The PDK used here is ASAP7 with modified .lib files: the timing, capacitance and power values were changed, while the .lef, .gds and wire RC files are unchanged. All results below are for the modified .lib, and differ from what the original PDK gives.

===== src/rtl/vebpf_req_arbiter.sv =====
// rtl/vebpf_req_arbiter.sv - round-robin front end sharing one vebpf_scheduler call port
// Accepts one call at a time, pulses it to the scheduler and routes the result back.
module vebpf_req_arbiter #(
    parameter int NUM_REQ           = 4,
    parameter int FUNCTION_ID_WIDTH = 8,
    parameter int TIMEOUT_CYCLES    = 1024
) (
    input  logic                                 clk,
    input  logic                                 rst,
    input  logic [NUM_REQ-1:0]                   req_valid,
    output logic [NUM_REQ-1:0]                   req_ready,
    input  logic [NUM_REQ*FUNCTION_ID_WIDTH-1:0] req_fid,
    input  logic [NUM_REQ*64-1:0]                req_r1,
    input  logic [NUM_REQ*64-1:0]                req_r2,
    input  logic [NUM_REQ*64-1:0]                req_r3,
    output logic [NUM_REQ-1:0]                   resp_valid,
    output logic [63:0]                          resp_r0,
    output logic                                 resp_timeout,
    output logic [FUNCTION_ID_WIDTH-1:0]         sch_core_req,
    output logic                                 sch_request,
    output logic [63:0]                          sch_r1,
    output logic [63:0]                          sch_r2,
    output logic [63:0]                          sch_r3,
    input  logic [63:0]                          sch_r0,
    input  logic                                 sch_r0_valid,
    output logic                                 busy
);

    localparam int IDX_W = $clog2(NUM_REQ);
    localparam int FW    = FUNCTION_ID_WIDTH;

    typedef enum logic [1:0] {S_IDLE, S_ISSUE, S_WAIT, S_RESP} state_t;

    state_t               state_q, state_d;
    logic [IDX_W-1:0]     rr_ptr_q, rr_ptr_d;
    logic [IDX_W-1:0]     g_q, g_d;
    logic [FW-1:0]        fid_q, fid_d;
    logic [63:0]          r1_q, r1_d, r2_q, r2_d, r3_q, r3_d;
    logic [63:0]          r0_q, r0_d;
    logic                 timeout_q, timeout_d;
    logic                 prev_q;
    logic [31:0]          wait_cnt_q, wait_cnt_d;

    logic                 gnt_found;
    logic [IDX_W-1:0]     gnt_idx;
    logic [IDX_W-1:0]     cand;
    logic                 sch_edge;

    // First valid requester at or after rr_ptr, wrapping around.
    always_comb begin
        gnt_found = 1'b0;
        gnt_idx   = '0;
        cand      = '0;
        for (int i = 0; i < NUM_REQ; i++) begin
            cand = IDX_W'((int'(rr_ptr_q) + i) % NUM_REQ);
            if (!gnt_found && req_valid[cand]) begin
                gnt_found = 1'b1;
                gnt_idx   = cand;
            end
        end
    end

    // A level still high from an earlier call must not count as completion.
    assign sch_edge = sch_r0_valid && !prev_q;

    always_comb begin
        state_d    = state_q;
        rr_ptr_d   = rr_ptr_q;
        g_d        = g_q;
        fid_d      = fid_q;
        r1_d       = r1_q;
        r2_d       = r2_q;
        r3_d       = r3_q;
        r0_d       = r0_q;
        timeout_d  = timeout_q;
        wait_cnt_d = wait_cnt_q;
        req_ready  = '0;
        resp_valid = '0;
        unique case (state_q)
            S_IDLE: begin
                if (!rst && gnt_found) begin
                    req_ready = {{(NUM_REQ-1){1'b0}}, 1'b1} << gnt_idx;
                end
                if (gnt_found) begin
                    g_d     = gnt_idx;
                    fid_d   = req_fid[int'(gnt_idx)*FW +: FW];
                    r1_d    = req_r1[int'(gnt_idx)*64 +: 64];
                    r2_d    = req_r2[int'(gnt_idx)*64 +: 64];
                    r3_d    = req_r3[int'(gnt_idx)*64 +: 64];
                    state_d = S_ISSUE;
                end
            end
            S_ISSUE: begin
                wait_cnt_d = '0;
                state_d    = S_WAIT;
            end
            S_WAIT: begin
                wait_cnt_d = wait_cnt_q + 32'd1;
                if (sch_edge) begin
                    r0_d      = sch_r0;
                    timeout_d = 1'b0;
                    state_d   = S_RESP;
                end else if (wait_cnt_q == 32'(TIMEOUT_CYCLES - 1)) begin
                    r0_d      = '1;
                    timeout_d = 1'b1;
                    state_d   = S_RESP;
                end
            end
            S_RESP: begin
                resp_valid = {{(NUM_REQ-1){1'b0}}, 1'b1} << g_q;
                rr_ptr_d   = (g_q == IDX_W'(NUM_REQ - 1)) ? '0 : g_q + 1'b1;
                state_d    = S_IDLE;
            end
            default: state_d = S_IDLE;
        endcase
    end

    always_ff @(posedge clk or posedge rst) begin
        if (rst) begin
            state_q <= S_IDLE;
        end else begin
            state_q <= state_d;
        end
    end

    always_ff @(posedge clk or posedge rst) begin
        if (rst) begin
            rr_ptr_q   <= '0;
            g_q        <= '0;
            fid_q      <= '0;
            r1_q       <= '0;
            r2_q       <= '0;
            r3_q       <= '0;
            r0_q       <= '0;
            timeout_q  <= 1'b0;
            prev_q     <= 1'b0;
            wait_cnt_q <= '0;
        end else begin
            rr_ptr_q   <= rr_ptr_d;
            g_q        <= g_d;
            fid_q      <= fid_d;
            r1_q       <= r1_d;
            r2_q       <= r2_d;
            r3_q       <= r3_d;
            r0_q       <= r0_d;
            timeout_q  <= timeout_d;
            prev_q     <= sch_r0_valid;
            wait_cnt_q <= wait_cnt_d;
        end
    end

    assign sch_request  = (state_q == S_ISSUE);
    assign sch_core_req = fid_q;
    assign sch_r1       = r1_q;
    assign sch_r2       = r2_q;
    assign sch_r3       = r3_q;
    assign resp_r0      = r0_q;
    assign resp_timeout = (state_q == S_RESP) && timeout_q;
    assign busy         = (state_q != S_IDLE);

endmodule


===== config.mk =====
export PLATFORM = asap7
export DESIGN_NAME = vebpf_req_arbiter
export DESIGN_NICKNAME = d
export VERILOG_FILES = /design/src/rtl/vebpf_req_arbiter.sv
export SDC_FILE = /design/constraint.sdc
export NUM_CORES = 1
export LEC_CHECK = 0
export ABC_AREA = 1
export BUFFER_PORTS_ARGS = -buffer_cell BUFx2_ASAP7_75t_R
export CAP_MARGIN = 10
export CORE_AREA = 1 1 37.8 38
export CORNER = TC
export CTS_BUF_LIST = BUFx4_ASAP7_75t_R
export DETAILED_ROUTE_END_ITERATION = 8
export DIE_AREA = 0 0 38.8 39
export HOLD_SLACK_MARGIN = 8.0
export SYNTH_ARGS = -nofsm -noshare
export SYNTH_HDL_FRONTEND = slang
export SYNTH_SLANG_ARGS = --single-unit
export TC_NLDM_LIB_FILES = /design/modified/asap7sc7p5t_AO_RVT_TT_nldm_211120.lib /design/modified/asap7sc7p5t_INVBUF_RVT_TT_nldm_220122.lib /design/modified/asap7sc7p5t_OA_RVT_TT_nldm_211120.lib /design/modified/asap7sc7p5t_SIMPLE_RVT_TT_nldm_211120.lib /design/modified/asap7sc7p5t_SEQ_RVT_TT_nldm_220123.lib

===== constraint.sdc =====
# times in ps, capacitances in fF
create_clock -name clk -period 1220 [get_ports clk]
set_clock_uncertainty 5 [all_clocks]
set_input_delay 122 -clock clk [delete_from_list [all_inputs] [get_ports clk]]
set_output_delay 122 -clock clk [all_outputs]
set_load 2 [all_outputs]

===== asap7_excerpts/config.mk =====
# From asap7/config.mk (excerpt)
# A value set with ?= is a default, which the design's own settings replace.
export DONT_USE_CELLS          = *x1p*_ASAP7* *xp*_ASAP7*
export DONT_USE_CELLS          += SDF* ICG*
export IO_PLACER_H             ?= M4
export IO_PLACER_V             ?= M5
export PLACE_DENSITY ?= 0.60
export MIN_ROUTING_LAYER       ?= M2
export MIN_CLK_ROUTING_LAYER   ?= M4
export MAX_ROUTING_LAYER       ?= M7

===== asap7_excerpts/tech.lef =====
# From asap7/lef/asap7_tech_1x_201209.lef (excerpt)
LAYER M2
  TYPE ROUTING ;
  DIRECTION HORIZONTAL ;
  WIDTH 0.018 ;
  PITCH 0.045 0.036 ;
END M2
LAYER M3
  TYPE ROUTING ;
  DIRECTION VERTICAL ;
  PITCH 0.036 ;
  WIDTH 0.018 ;
END M3
LAYER M4
  TYPE ROUTING ;
  DIRECTION HORIZONTAL ;
  PITCH 0.048 ;
  WIDTH 0.024 ;
END M4
LAYER M5
  TYPE ROUTING ;
  DIRECTION VERTICAL ;
  PITCH 0.048 ;
  WIDTH 0.024 ;
END M5
LAYER M6
  TYPE ROUTING ;
  DIRECTION HORIZONTAL ;
  PITCH 0.064 ;
  WIDTH 0.032 ;
END M6
LAYER M7
  TYPE ROUTING ;
  DIRECTION VERTICAL ;
  PITCH 0.064 ;
  WIDTH 0.032 ;
  TYPE ROUTING ;
  DIRECTION VERTICAL ;
END M7
# From asap7/lef/asap7sc7p5t_28_R_1x_220121a.lef (excerpt)
SITE asap7sc7p5t
  CLASS CORE ;
  SIZE 0.054 BY 0.270 ;
END asap7sc7p5t

===== asap7_excerpts/setRC.tcl =====
# From asap7/setRC.tcl (excerpt)
# kohm/um and fF/um, for estimates until the routed wires are extracted.
set_layer_rc -layer M2 -resistance 4.62311E-02 -capacitance 1.84542E-01
set_layer_rc -layer M3 -resistance 3.63251E-02 -capacitance 1.53955E-01
set_layer_rc -layer M4 -resistance 2.03083E-02 -capacitance 1.89434E-01
set_layer_rc -layer M5 -resistance 1.93005E-02 -capacitance 1.71593E-01
set_layer_rc -layer M6 -resistance 1.18619E-02 -capacitance 1.76146E-01
set_layer_rc -layer M7 -resistance 1.25311E-02 -capacitance 1.47030E-01
set_wire_rc -signal -resistance 3.23151E-02 -capacitance 1.73323E-01
set_wire_rc -clock -resistance 5.13971E-02 -capacitance 1.44549E-01

===== asap7_excerpts/modified/cells.lib =====
/* Modified .lib (not the original ASAP7 values) */
/* Excerpt of the modified library that the flow read. It holds, for a selection of cell families,
   the type with the most instances after synthesis of the first run. It also covers part of the
   worst setup path after synthesis of the first run. Delay tables are given for some arcs of that
   path, cut to the rows and columns near its slews and loads. The other tables are samples, cut to
   their first index points. Units and nominal conditions, the same in each file, are given once.
   Everything else is left out. */
/* /design/modified/asap7sc7p5t_AO_RVT_TT_nldm_211120.lib (modified) */
library (asap7sc7p5t_AO_RVT_TT_nldm_211120) {
  delay_model : table_lookup;
  capacitive_load_unit (1,ff);
  leakage_power_unit : "1pW";
  time_unit : "1ps";
  voltage_unit : "1V";
  input_threshold_pct_fall : 50;
  input_threshold_pct_rise : 50;
  nom_voltage : 0.7;
  output_threshold_pct_fall : 50;
  output_threshold_pct_rise : 50;
  slew_lower_threshold_pct_fall : 10;
  slew_lower_threshold_pct_rise : 10;
  slew_upper_threshold_pct_fall : 90;
  slew_upper_threshold_pct_rise : 90;
  lu_table_template (delay_template_7x7_x1) {
    variable_1 : input_net_transition;
    variable_2 : total_output_net_capacitance;
  }
  cell (AOI21x1_ASAP7_75t_R) {
    area : 0.11664;
    leakage_power () {
      value : 162.508;
    }
    pin (Y) {
      direction : output;
      function : "(!A1 * !B) + (!A2 * !B)";
      timing () {
        related_pin : "A1";
        timing_sense : negative_unate;
        timing_type : combinational;
        cell_rise (delay_template_7x7_x1) {
          index_1 ("5, 10, 20");
          index_2 ("0.36, 0.72, 1.44");
          values ( \
            "5.59231, 6.63815, 8.6477", \
            "6.44592, 7.48184, 9.50341", \
            "7.71956, 8.96662, 11.2131" \
          );
        }
      }
    }
    pin (A1) {
      direction : input;
      capacitance : 1.17927;
      rise_capacitance : 1.16476;
      fall_capacitance : 1.17927;
    }
    pin (A2) {
      direction : input;
      capacitance : 1.02109;
      rise_capacitance : 1.02109;
      fall_capacitance : 1.02021;
    }
    pin (B) {
      direction : input;
      capacitance : 1.20243;
      rise_capacitance : 1.20243;
      fall_capacitance : 1.20034;
    }
  }
}
/* /design/modified/asap7sc7p5t_INVBUF_RVT_TT_nldm_220122.lib (modified) */
library (asap7sc7p5t_INVBUF_RVT_TT_nldm_211120) {
  lu_table_template (delay_template_7x7_x1) {
    variable_1 : input_net_transition;
    variable_2 : total_output_net_capacitance;
  }
  cell (BUFx2_ASAP7_75t_R) {
    area : 0.0729;
    leakage_power () {
      value : 181.447;
    }
    pin (Y) {
      direction : output;
      function : "A";
      timing () {
        related_pin : "A";
        timing_sense : positive_unate;
        timing_type : combinational;
        cell_rise (delay_template_7x7_x1) {
          index_1 ("5, 10");
          index_2 ("1.44, 2.88");
          values ( \
            "9.94068, 11.8869", \
            "10.9842, 12.8895" \
          );
        }
      }
    }
    pin (A) {
      direction : input;
      capacitance : 0.432766;
      rise_capacitance : 0.432766;
      fall_capacitance : 0.432726;
    }
  }
  cell (INVx1_ASAP7_75t_R) {
    area : 0.04374;
    leakage_power () {
      value : 69.0644;
    }
    pin (Y) {
      direction : output;
      function : "!A";
      timing () {
        related_pin : "A";
        timing_sense : negative_unate;
        timing_type : combinational;
        cell_rise (delay_template_7x7_x1) {
          index_1 ("5, 10, 20");
          index_2 ("11.52, 23.04, 46.08");
          values ( \
            "26.8332, 51.346, 100.354", \
            "27.7784, 52.258, 101.264", \
            "29.7226, 54.2732, 103.222" \
          );
        }
      }
    }
    pin (A) {
      direction : input;
      capacitance : 0.68812;
      rise_capacitance : 0.68812;
      fall_capacitance : 0.687808;
    }
  }
}
/* /design/modified/asap7sc7p5t_OA_RVT_TT_nldm_211120.lib (modified) */
library (asap7sc7p5t_OA_RVT_TT_nldm_211120) {
  lu_table_template (delay_template_7x7_x1) {
    variable_1 : input_net_transition;
    variable_2 : total_output_net_capacitance;
  }
  power_lut_template (power_template_7x7_x1) {
    variable_1 : input_transition_time;
    variable_2 : total_output_net_capacitance;
  }
  cell (OAI21x1_ASAP7_75t_R) {
    area : 0.11664;
    leakage_power () {
      value : 170.904;
    }
    pin (Y) {
      direction : output;
      function : "(!A1 * !A2) + (!B)";
      timing () {
        related_pin : "A1";
        timing_sense : negative_unate;
        timing_type : combinational;
        cell_rise (delay_template_7x7_x1) {
          index_1 ("5, 10, 20");
          index_2 ("0.72, 1.44, 2.88");
          values ( \
            "7.7487, 9.88605, 14.1279", \
            "8.88645, 11.0452, 15.3139", \
            "11.2464, 13.5173, 17.8007" \
          );
        }
      }
      internal_power () {
        related_pin : "B";
        when : "(!A1 * A2)";
        rise_power (power_template_7x7_x1) {
          index_1 ("5, 10");
          index_2 ("0.72, 1.44");
          values ( \
            "0.42842, 0.433022", \
            "0.415941, 0.424275" \
          );
        }
      }
    }
    pin (A1) {
      direction : input;
      capacitance : 1.00116;
      rise_capacitance : 1.00116;
      fall_capacitance : 0.987345;
    }
    pin (A2) {
      direction : input;
      capacitance : 0.857247;
      rise_capacitance : 0.857247;
      fall_capacitance : 0.85718;
    }
    pin (B) {
      direction : input;
      capacitance : 1.12562;
      rise_capacitance : 1.1237;
      fall_capacitance : 1.12562;
    }
  }
}
/* /design/modified/asap7sc7p5t_SIMPLE_RVT_TT_nldm_211120.lib (modified) */
library (asap7sc7p5t_SIMPLE_RVT_TT_nldm_211120) {
  lu_table_template (delay_template_7x7_x1) {
    variable_1 : input_net_transition;
    variable_2 : total_output_net_capacitance;
  }
  power_lut_template (power_template_7x7_x1) {
    variable_1 : input_transition_time;
    variable_2 : total_output_net_capacitance;
  }
  cell (AND3x1_ASAP7_75t_R) {
    area : 0.08748;
    leakage_power () {
      value : 228.725;
    }
    pin (Y) {
      direction : output;
      function : "(A * B * C)";
    }
    pin (A) {
      direction : input;
      capacitance : 0.672321;
      rise_capacitance : 0.671576;
      fall_capacitance : 0.672321;
    }
    pin (B) {
      direction : input;
      capacitance : 0.630437;
      rise_capacitance : 0.630437;
      fall_capacitance : 0.616855;
    }
    pin (C) {
      direction : input;
      capacitance : 0.629611;
      rise_capacitance : 0.629611;
      fall_capacitance : 0.614776;
    }
  }
  cell (AND4x1_ASAP7_75t_R) {
    area : 0.10206;
    pin (Y) {
      direction : output;
      function : "(A * B * C * D)";
      timing () {
        related_pin : "B";
        timing_sense : positive_unate;
        timing_type : combinational;
        cell_rise (delay_template_7x7_x1) {
          index_1 ("80, 160, 320");
          index_2 ("1.44, 2.88");
          values ( \
            "43.5538, 50.3467", \
            "52.2826, 59.1118", \
            "65.3211, 72.4205" \
          );
        }
      }
    }
    pin (A) {
      direction : input;
      capacitance : 0.677867;
      rise_capacitance : 0.676548;
      fall_capacitance : 0.677867;
    }
    pin (B) {
      direction : input;
      capacitance : 0.629874;
      rise_capacitance : 0.629874;
      fall_capacitance : 0.616933;
    }
    pin (C) {
      direction : input;
      capacitance : 0.626207;
      rise_capacitance : 0.626207;
      fall_capacitance : 0.611143;
    }
    pin (D) {
      direction : input;
      capacitance : 0.647268;
      rise_capacitance : 0.647268;
      fall_capacitance : 0.632474;
    }
  }
  cell (NAND2x1_ASAP7_75t_R) {
    area : 0.08748;
    leakage_power () {
      value : 136.853;
    }
    pin (Y) {
      direction : output;
      function : "(!A) + (!B)";
      timing () {
        related_pin : "A";
        timing_sense : negative_unate;
        timing_type : combinational;
        cell_rise (delay_template_7x7_x1) {
          index_1 ("5, 10, 20");
          index_2 ("0.72, 1.44, 2.88");
          values ( \
            "8.19791, 10.5396, 15.107", \
            "9.55307, 11.9717, 16.5238", \
            "12.4431, 14.8161, 19.4246" \
          );
        }
      }
      internal_power () {
        related_pin : "B";
        rise_power (power_template_7x7_x1) {
          index_1 ("5, 10");
          index_2 ("0.72, 1.44, 2.88");
          values ( \
            "0.370339, 0.385071, 0.397003", \
            "0.35577, 0.367312, 0.380663" \
          );
        }
      }
    }
    pin (A) {
      direction : input;
      capacitance : 0.871361;
      rise_capacitance : 0.871361;
      fall_capacitance : 0.839494;
    }
    pin (B) {
      direction : input;
      capacitance : 0.871491;
      rise_capacitance : 0.870182;
      fall_capacitance : 0.871491;
    }
  }
  cell (NOR2x1_ASAP7_75t_R) {
    area : 0.08748;
    leakage_power () {
      value : 188.744;
    }
    pin (Y) {
      direction : output;
      function : "(!A * !B)";
      timing () {
        related_pin : "A";
        timing_sense : negative_unate;
        timing_type : combinational;
        cell_rise (delay_template_7x7_x1) {
          index_1 ("5, 10, 20");
          index_2 ("0.72, 1.44, 2.88");
          values ( \
            "8.9263, 11.6247, 16.9406", \
            "10.3724, 13.0921, 18.4357", \
            "12.6685, 15.6948, 21.067" \
          );
        }
      }
    }
    pin (A) {
      direction : input;
      capacitance : 1.11151;
      rise_capacitance : 1.06975;
      fall_capacitance : 1.11151;
    }
    pin (B) {
      direction : input;
      capacitance : 1.12907;
      rise_capacitance : 1.12907;
      fall_capacitance : 1.12633;
    }
  }
  cell (OR3x1_ASAP7_75t_R) {
    area : 0.08748;
    leakage_power () {
      value : 202.512;
    }
    pin (Y) {
      direction : output;
      function : "(A) + (B) + (C)";
      timing () {
        related_pin : "A";
        timing_sense : positive_unate;
        timing_type : combinational;
        cell_rise (delay_template_7x7_x1) {
          index_1 ("5, 10");
          index_2 ("0.72, 1.44, 2.88");
          values ( \
            "7.84977, 9.65535, 13.0866", \
            "8.83844, 10.6406, 14.0773" \
          );
        }
      }
    }
    pin (A) {
      direction : input;
      capacitance : 0.461377;
      rise_capacitance : 0.461377;
      fall_capacitance : 0.459741;
    }
    pin (B) {
      direction : input;
      capacitance : 0.431388;
      rise_capacitance : 0.42256;
      fall_capacitance : 0.431388;
    }
    pin (C) {
      direction : input;
      capacitance : 0.431611;
      rise_capacitance : 0.421959;
      fall_capacitance : 0.431611;
    }
  }
  cell (TIEHIx1_ASAP7_75t_R) {
    area : 0.04374;
    leakage_power () {
      value : 1.51692;
    }
    pin (H) {
      direction : output;
      function : "1";
    }
  }
  cell (XOR2x2_ASAP7_75t_R) {
    area : 0.16038;
    leakage_power () {
      value : 483.376;
    }
    pin (Y) {
      direction : output;
      function : "(A * !B) + (!A * B)";
      timing () {
        related_pin : "A";
        timing_sense : positive_unate;
        timing_type : combinational;
        when : "!B";
        cell_rise (delay_template_7x7_x1) {
          index_1 ("5, 10, 20");
          index_2 ("1.44, 2.88");
          values ( \
            "23.2933, 27.2437", \
            "24.5131, 28.4608", \
            "26.7749, 30.7042" \
          );
        }
      }
    }
    pin (A) {
      direction : input;
      capacitance : 0.764295;
      rise_capacitance : 0.696492;
      fall_capacitance : 0.764295;
    }
    pin (B) {
      direction : input;
      capacitance : 0.806786;
      rise_capacitance : 0.806786;
      fall_capacitance : 0.8004;
    }
  }
}
/* /design/modified/asap7sc7p5t_SEQ_RVT_TT_nldm_220123.lib (modified) */
library (asap7sc7p5t_SEQ_RVT_TT_nldm_220123) {
  lu_table_template (delay_template_7x7) {
    variable_1 : input_net_transition;
    variable_2 : total_output_net_capacitance;
  }
  power_lut_template (passive_power_template_7x1) {
    variable_1 : input_transition_time;
  }
  cell (DFFASRHQNx1_ASAP7_75t_R) {
    area : 0.37908;
    leakage_power () {
      value : 415.519;
    }
    pin (QN) {
      direction : output;
      function : "IQN";
      timing () {
        related_pin : "CLK";
        timing_sense : non_unate;
        timing_type : rising_edge;
        cell_rise (delay_template_7x7) {
          index_1 ("5, 10");
          index_2 ("0.72, 1.44");
          values ( \
            "43.0802, 47.437", \
            "44.529, 48.8843" \
          );
        }
      }
    }
    pin (CLK) {
      direction : input;
      capacitance : 0.379577;
      rise_capacitance : 0.379577;
      fall_capacitance : 0.378099;
      internal_power () {
        when : "(!D * !RESETN * !SETN * !QN)";
        rise_power (passive_power_template_7x1) {
          index_1 ("5, 10");
          values ( \
            "0.339108, 0.335417" \
          );
        }
      }
    }
    pin (D) {
      direction : input;
      capacitance : 0.460577;
      rise_capacitance : 0.460577;
      fall_capacitance : 0.458179;
    }
    pin (RESETN) {
      direction : input;
      capacitance : 0.606628;
      rise_capacitance : 0.606628;
      fall_capacitance : 0.604606;
    }
    pin (SETN) {
      direction : input;
      capacitance : 0.885149;
      rise_capacitance : 0.883337;
      fall_capacitance : 0.885149;
    }
    ff (IQN,IQNN) {
      clear : "!SETN";
      clocked_on : "CLK";
      next_state : "!D";
      preset : "!RESETN";
    }
  }
}

(results with the modified .lib)
* Use of the excerpt's cells after synthesis of the first run
** Instances and area
- NAND2x1 :: number 810, area of all instances 70.859 um^2
- OAI21x1 :: number 572, area of all instances 66.718 um^2
- AOI21x1 :: number 495, area of all instances 57.737 um^2
- INVx1 :: number 422, area of all instances 18.458 um^2
- DFFASRHQNx1 :: number 304, area of all instances 115.240 um^2
- BUFx2 :: number 144, area of all instances 10.498 um^2
- OR3x1 :: number 115, area of all instances 10.060 um^2
- NOR2x1 :: number 48, area of all instances 4.199 um^2
- AND3x1 :: number 7, area of all instances 0.612 um^2
- AND4x1 :: number 3, area of all instances 0.306 um^2
- XOR2x2 :: number 2, area of all instances 0.321 um^2
- TIEHIx1 :: number 1, area of all instances 0.044 um^2
- types not in the excerpt (20) :: number 200, area of all instances 21.593 um^2
- all cells :: number 3123, area of all instances 376.645 um^2

* Slew, load and delay along the worst setup path after synthesis of the first run
Ideal clock, no wire load.
** Launch
- Path kind :: input to output
- Arrival at the input port :: 122.0 ps
** Arc by arc
- INVx1 :: pins A to Y, edges fall to rise, input transition 0.0 ps, fanout 308, load 186.93 fF, cell delay 399.1 ps, arrival at the output 521.1 ps
- AND4x1 :: pins B to Y, edges rise to rise, input transition 878.3 ps, fanout 1, load 2.00 fF, cell delay 113.9 ps, arrival at the output 635.0 ps
** At the end point
- Arrival :: 635.0 ps
- Required time :: 1093.0 ps
- Slack :: 458.0 ps

(results with the modified .lib)
==> results of run 1 <==
-- cells by family (layout without fill, tap and decap cells) --
| logic type | Yosys count | after routing | synth area share |
|---|---|---|---|
| AO/OA/AOI/OAI | 1125 | 1125 | 0.351 |
| AND/OR/NAND/NOR | 1015 | 1015 | 0.238 |
| buffers and inverters | 676 | 1728 | 0.105 |
| flip-flops | 304 | 304 | 0.306 |
| XOR/XNOR | 2 | 2 | 0.000852 |
| other | 1 | 304 | 0.000116 |
-- how the worst max path moves through the flow --
stage              endpoint  slack [ps]  depth (start not counted)
6_report       req_ready[2]         587                         12
5_1_grt        req_ready[2]         560                         12
4_1_cts        req_ready[2]         580                         12
3_5_place_dp   req_ready[2]         646                         13
3_3_place_gp   req_ready[2]         635                         12
2_1_floorplan  req_ready[0]         458                          2
-- state kept, by name, indices dropped and copies added, names as in the netlist --
signal / cells
sch_r3: 64
prev_q: 1
resp_r0: 64
sch_r1: 64
state_q: 2
rr_ptr_q: 2
g_q: 2
wait_cnt_q: 32
timeout_q: 1
sch_core_req: 8
sch_r2: 64
-- worst max-delay path, cell delays in order, from the launching register on --
cell	delay [ps]
DFFASRHQNx1	104
INVx1	36
NAND2x1	12
NAND2x1	12
AND2x2	21
INVx1	4
OA21x2	42
NAND2x2	30
BUFx6f	27
NAND2x1	13
INVx1	64
AND3x1	42
BUFx2	13
-- synthesized netlist by cell type (8+ instances only) --
master	number
BUFx3	84
BUFx5	10
INVx1	422
NOR2x1	48
BUFx2	144
DFFASRHQNx1	304
AOI21x1	495
AO21x1	19
AOI211x1	23
BUFx4	8
OR3x1	115
NAND2x1	810
OAI21x1	572
OR4x1	10
-- cell type report --
| type | instances | area [um2] | share of cell area |
|---|---|---|---|
| Clock buffer | 97 | 9.90 | 0.0206 |
| Clock inverter | 23 | 1.15 | 0.00240 |
| Tie cell | 304 | 13.3 | 0.0277 |
| Sequential cell | 304 | 115 | 0.240 |
| Timing Repair Buffer | 1186 | 89.4 | 0.186 |
| Inverter | 422 | 18.6 | 0.0388 |
| Multi-Input combinational cell | 2142 | 222 | 0.463 |
| Tap cell | 341 | 9.94 | 0.0207 |
-- power by group --
part | switching (mW) | leakage [nW] | internal (mW)
sequential | 0.0636 | 74.5 | 0.599
clock | 0.113 | 16.5 | 0.171
combinational | 1.52 | 367 | 1.04
total | 1.70 | 458 | 1.81
-- through the flow --
stage	power [mW]	hold slack, ps	cells	utilization	cell area [um2]
6_report	3.51	40.6	4819	0.355	479
5_1_grt	3.63	41.3	4819	0.355	479
4_1_cts	3.46	40.9	4815	0.354	478
3_5_place_dp	3.17	41.0	4695	0.346	467
3_3_place_gp	3.16	40.3	4694	0.346	467
2_1_floorplan	2.76	38.2	3426	-	390
-- layer usage --
layer | GRT usage | vias up | part of all wire
M7 | 0 | - | 0
M6 | 0.000927 | 6 | 0.00087
M5 | 0.0601 | 8 | 0.091
M4 | 0.0690 | 866 | 0.15
M3 | 0.207 | 2777 | 0.43
M2 | 0.237 | 18600 | 0.33
M1 | - | 12400 | -
==> results_dict.tcl, run 1 <==
set metrics [dict create \
    reg2reg_depth 15 \
    pre_cts_ws_ps 646 \
    fillerInstances 7002 \
    fin_crit_ps 633 \
    ff2ff_setup_slack_ps 659 \
    worstSetupPathType "reg -> out" \
    grt_usage 0.115 \
    ys_top_cells_by_area "DFFASRHQNx1, NAND2x1, OAI21x1, AOI21x1, INVx1" \
    violations "slew limit" \
    hp-start "resp_r0[47]" \
    dp_hpwl_mm 11.7 \
    crit_path_start_kind "flop" \
    layout_commonest_cell "BUFx2" \
    crit_required_ps 1093 \
    hold_buffers 0 \
    dr.pass1.iters 5 \
    cts-buffers-inserted 69 \
    crit_path_start "rr_ptr_q[0]" \
    setup_viol 0 \
    drc 0 \
    grt_max_degree 115 \
    dr_wl_m4_mm 2.28 \
    clk_path_buf_depth 3 \
    power.density_nw_per_um2 7320 \
    cts_num_sinks 304 \
    synth-seq-area-share 0.306 \
    num_io_pins 1146 \
    postRouteAntennaNets 0 \
    holdPathStages 1 \
    dieArea_um2 1510 \
    port_buffers 1145 \
    finalSetupTns_ps 0 \
    status "finished with violations" \
    num_rows 136 \
    cp.arrival_ps 506 \
    layout-drive-gt1-share 0.294 \
    drv_slew 101 \
    syn_inst 3123 \
    netlist.area_leader.share 0.306 \
    worst-slew-pin-transition_ps 371 \
    netlist_area_um2 377 \
    layout_setup_ws_ps 587 \
    hold_path_class "reg -> reg" \
    routed_wl_mm 15.0 \
    regToRegStartpoint "rr_ptr_q[0]" \
    yosys.area.top_type "DFFASRHQNx1" \
    layout_common_cells "BUFx2, NAND2x1, OAI21x1, AOI21x1, INVx1" \
    slew_headroom -0.158 \
    initial_core_util 0.279 \
    die_height_um 39 \
    clk_latency_ps 59 \
    worst_setup_path_end_kind "output port" \
    synth-seq-cells 304 \
    max_freq_ghz 1.58 \
    cts-root-buf "BUFx4" \
    grt_overflow 0 \
    grt_first_pass_wirelength_mm 20.9 \
    hold_end "resp_r0[47]" \
    die_width_um 38.8 \
    async_flop_share 1.00 \
    area_growth_pct 27.3 \
    crit_fanout 75 \
    peakVddDrop_v 0.00451 \
    place.gp.congestion 0.612 \
    hold_violations 0 \
    grt_pass1_vias 31100 \
    timing.rr.end "sch_r3[14]" \
    post-route-period-util 0.518 \
    via_per_inst 7.18 \
    yosysWarnings 1 \
    wl_m2_mm 4.87 \
    vias 34600 \
    rsz0062_at_grt "no" \
    cts_htree_levels 3 \
    cts_tree "done" \
    p_leak_nw 458 \
    post_cts_resized 0 \
    syn-mean-instance-area_um2 0.121 \
    ys_types 32 \
    insertedDiodeCount 0 \
    cap_violations 0 \
    core-area_um2 1350 \
    post_drt_wl_per_cell_um 3.11 \
    clk_pin_slew_ps 9 \
    drt_iter0_markers 491 \
    post-cts-setup-buffers 0 \
    layout.nets 5300 \
    wl_m3_mm 6.44 \
    synthFlopType "DFFASRHQNx1" \
]
No activity file was read; power rests on OpenSTA's default activity.
==> run 2, diff against run 1 <==
- ABC_AREA: 1 -> 0
- CORE_AREA: 1 1 37.8 38 -> 1 1 37.7 37.9
- DIE_AREA: 0 0 38.8 39 -> 0 0 38.7 38.9
- clock period: 1220 -> 640 ps (I/O delays scaled with it)
(results with the modified .lib)
==> run 2 against run 1 <==
Against the previous run:
- the run still ends with slew limit unresolved
- via count decreased by 5.2%
- sequential power increased by 92%
- combinational power increased by 15%
- cell area decreased by 12%
- largest cell class unchanged
==> results_dict.tcl, run 2 <==
set metrics [dict create \
    status "finished with violations" \
    violations "slew limit" \
    area.sequential_um2 115 \
    crit_path_start "rr_ptr_q[1]" \
    num_io_pins 1146 \
    yosys.area.top_type "DFFASRHQNx1" \
    place.gp.congestion 0.614 \
    p_leak_nw 427 \
    hold_path_class "in -> async" \
    cap_violations 0 \
    synth_most_common_cell "AO21x1" \
    insertedDiodeCount 0 \
    die_width_um 38.7 \
    crit_path_start_kind "flop" \
    grt_first_pass_wirelength_mm 19.9 \
    cts-root-buf "BUFx4" \
    synth-seq-cells 304 \
    layout_common_cells "BUFx2, AO21x1, OA211x2, INVx1" \
    p_clk_frac 0.117 \
    synthFlopType "DFFASRHQNx1" \
    post-route-period-util 0.631 \
    multi_input_area_um2 158 \
    regToRegStartpoint "state_q[1]" \
    power.density_nw_per_um2 11300 \
    drt_iter0_markers 1259 \
    post_cts_resized 0 \
    layout-drive-gt1-share 0.588 \
    grt_overflow 0 \
    reg2reg_depth 4 \
    grt_pass1_vias 28800 \
    ys_types 28 \
    switching_power_mw 1.64 \
    grt_max_degree 131 \
    post-cts-setup-buffers 0 \
    die_height_um 38.9 \
    layout_commonest_cell "BUFx2" \
    clk_pin_slew_ps 9 \
    cts_num_sinks 304 \
    synth_commonest_cells "AO21x1, OA211x2, INVx1" \
    initial_core_util 0.233 \
    seq_power_share 0.266 \
    dieArea_um2 1510 \
    slew_headroom -0.0125 \
    syn-mean-instance-area_um2 0.131 \
    wl_m3_mm 6.01 \
    syn_inst 2403 \
    via_per_inst 7.79 \
    ff2ff_setup_slack_ps 253 \
    port_buffers 1145 \
    switching_share 0.343 \
    fin_crit_ps 404 \
    netlist.area_leader.share 0.367 \
    netlist_area_um2 314 \
    fillerInstances 6469 \
    hold_buffers 120 \
    post_dp_cell_area_um2 402 \
    layout.nets 4691 \
    dr_wl_m4_mm 2.92 \
    peakVddDrop_v 0.00256 \
    cts_tree "done" \
    timing.rr.end "sch_core_req[2]" \
    max_freq_ghz 2.47 \
    crit_required_ps 571 \
    hold_violations 0 \
    yosysWarnings 1 \
    final_cell_area_um2 422 \
    worst_setup_path_end_kind "output port" \
    area_growth_pct 34.5 \
    worst-slew-pin-transition_ps 324 \
    num_rows 136 \
    p_int_mw 3.14 \
    cts_htree_levels 3 \
    dp_cells 3970 \
    synth-seq-area-share 0.367 \
    core-area_um2 1350 \
    rsz0062_at_grt "no" \
    ys_top_cells_by_area "DFFASRHQNx1, OA211x2, AO21x1, AO221x2, AND2x2" \
    postRouteAntennaNets 0 \
    setup_viol 0 \
    dp_hpwl_mm 11.3 \
    finalSetupTns_ps 0 \
    final_cells 4209 \
    vias 32800 \
    clk_path_buf_depth 3 \
    post_drt_wl_per_cell_um 3.50 \
    combPwrFrac 0.617 \
    async_flop_share 1.00 \
    routed_wl_mm 14.8 \
    cp.arrival_ps 335 \
    crit_fanout 51 \
    dr.pass1.iters 5 \
    grt_usage 0.112 \
    worstSetupPathType "reg -> out" \
    cts-buffers-inserted 69 \
    drv_slew 16 \
    drc 0 \
    clk_latency_ps 60 \
    wl_m2_mm 4.59 \
]
run 2: changes by cell type after synthesis, sizes merged, moves of 62 or more:
cell and change:
AOI21 -494, OA211 +418, AND2 +205, AOI22 +62, OR3 -101, NAND2 -800
AO21 +417, OAI21 -566, AO221 +200
run 2: area by class of cell:
| class | instances | area share |
|---|---|---|
| clock buffers | 103 | 0.0249 |
| clock inverters | 16 | 0.00204 |
| inverters | 380 | 0.0395 |
| multi-input cells | 1443 | 0.374 |
| flip-flops and latches | 304 | 0.273 |
| well taps | 341 | 0.0236 |
| tie cells | 304 | 0.0315 |
| repair buffers | 1318 | 0.231 |
run 2: stage by stage:
| stage | util | hold slack (ps) | setup slack, ps | total power, mW |
|---|---|---|---|---|
| after floorplan | - | 40.7 | 1.44 | 3.60 |
| after global routing | 0.313 | 8.52 | 211 | 4.93 |
| final | 0.313 | 18.4 | 236 | 4.77 |
| after global placement | 0.298 | 41.7 | 275 | 4.19 |
| after detailed placement | 0.298 | 41.8 | 273 | 4.20 |
| after CTS | 0.313 | 8.06 | 219 | 4.78 |
run 2: per-layer routing:
metal,share of wire,global-route usage
M7,0,0
M4,0.20,0.0842
M2,0.31,0.227
M6,0.0012,0.00107
M5,0.082,0.0571
M3,0.41,0.192
run 2: logic make-up (layout without fill, tap and decap cells):
logic type	after synthesis	in the layout	synth area share
xor+xnor	2	2	0.00102
simple gates	311	311	0.0887
compound gates	1130	1130	0.414
flops	304	304	0.367
other cells	1	304	0.000139
buf+inv	655	1817	0.129
run 2: worst max-delay path by stage:
stage	to	cells after the start
after floorplan	req_ready[1]	3
after global placement	req_ready[2]	8
after detailed placement	req_ready[2]	8
after CTS	req_ready[2]	7
after global routing	req_ready[2]	7
final	req_ready[2]	7
run 2: power groups by stage:
stage / combinational (mW) / sequential, mW / clock [mW]
finish: 2.94 / 1.27 / 0.558
global route: 3.06 / 1.28 / 0.589
CTS: 2.94 / 1.27 / 0.563
detailed placement: 2.92 / 1.28 / 0
global placement: 2.91 / 1.28 / 0
floorplan: 2.34 / 1.26 / 0
run 2: critical path, cell delays in order, from the launching register on:
cell and delay [ps]:
DFFASRHQNx1 65, OAI21x1 10, AO221x2 52, OAI21x1 70
BUFx6f 25, NOR2x1 12, AND2x2 19, BUFx2 12
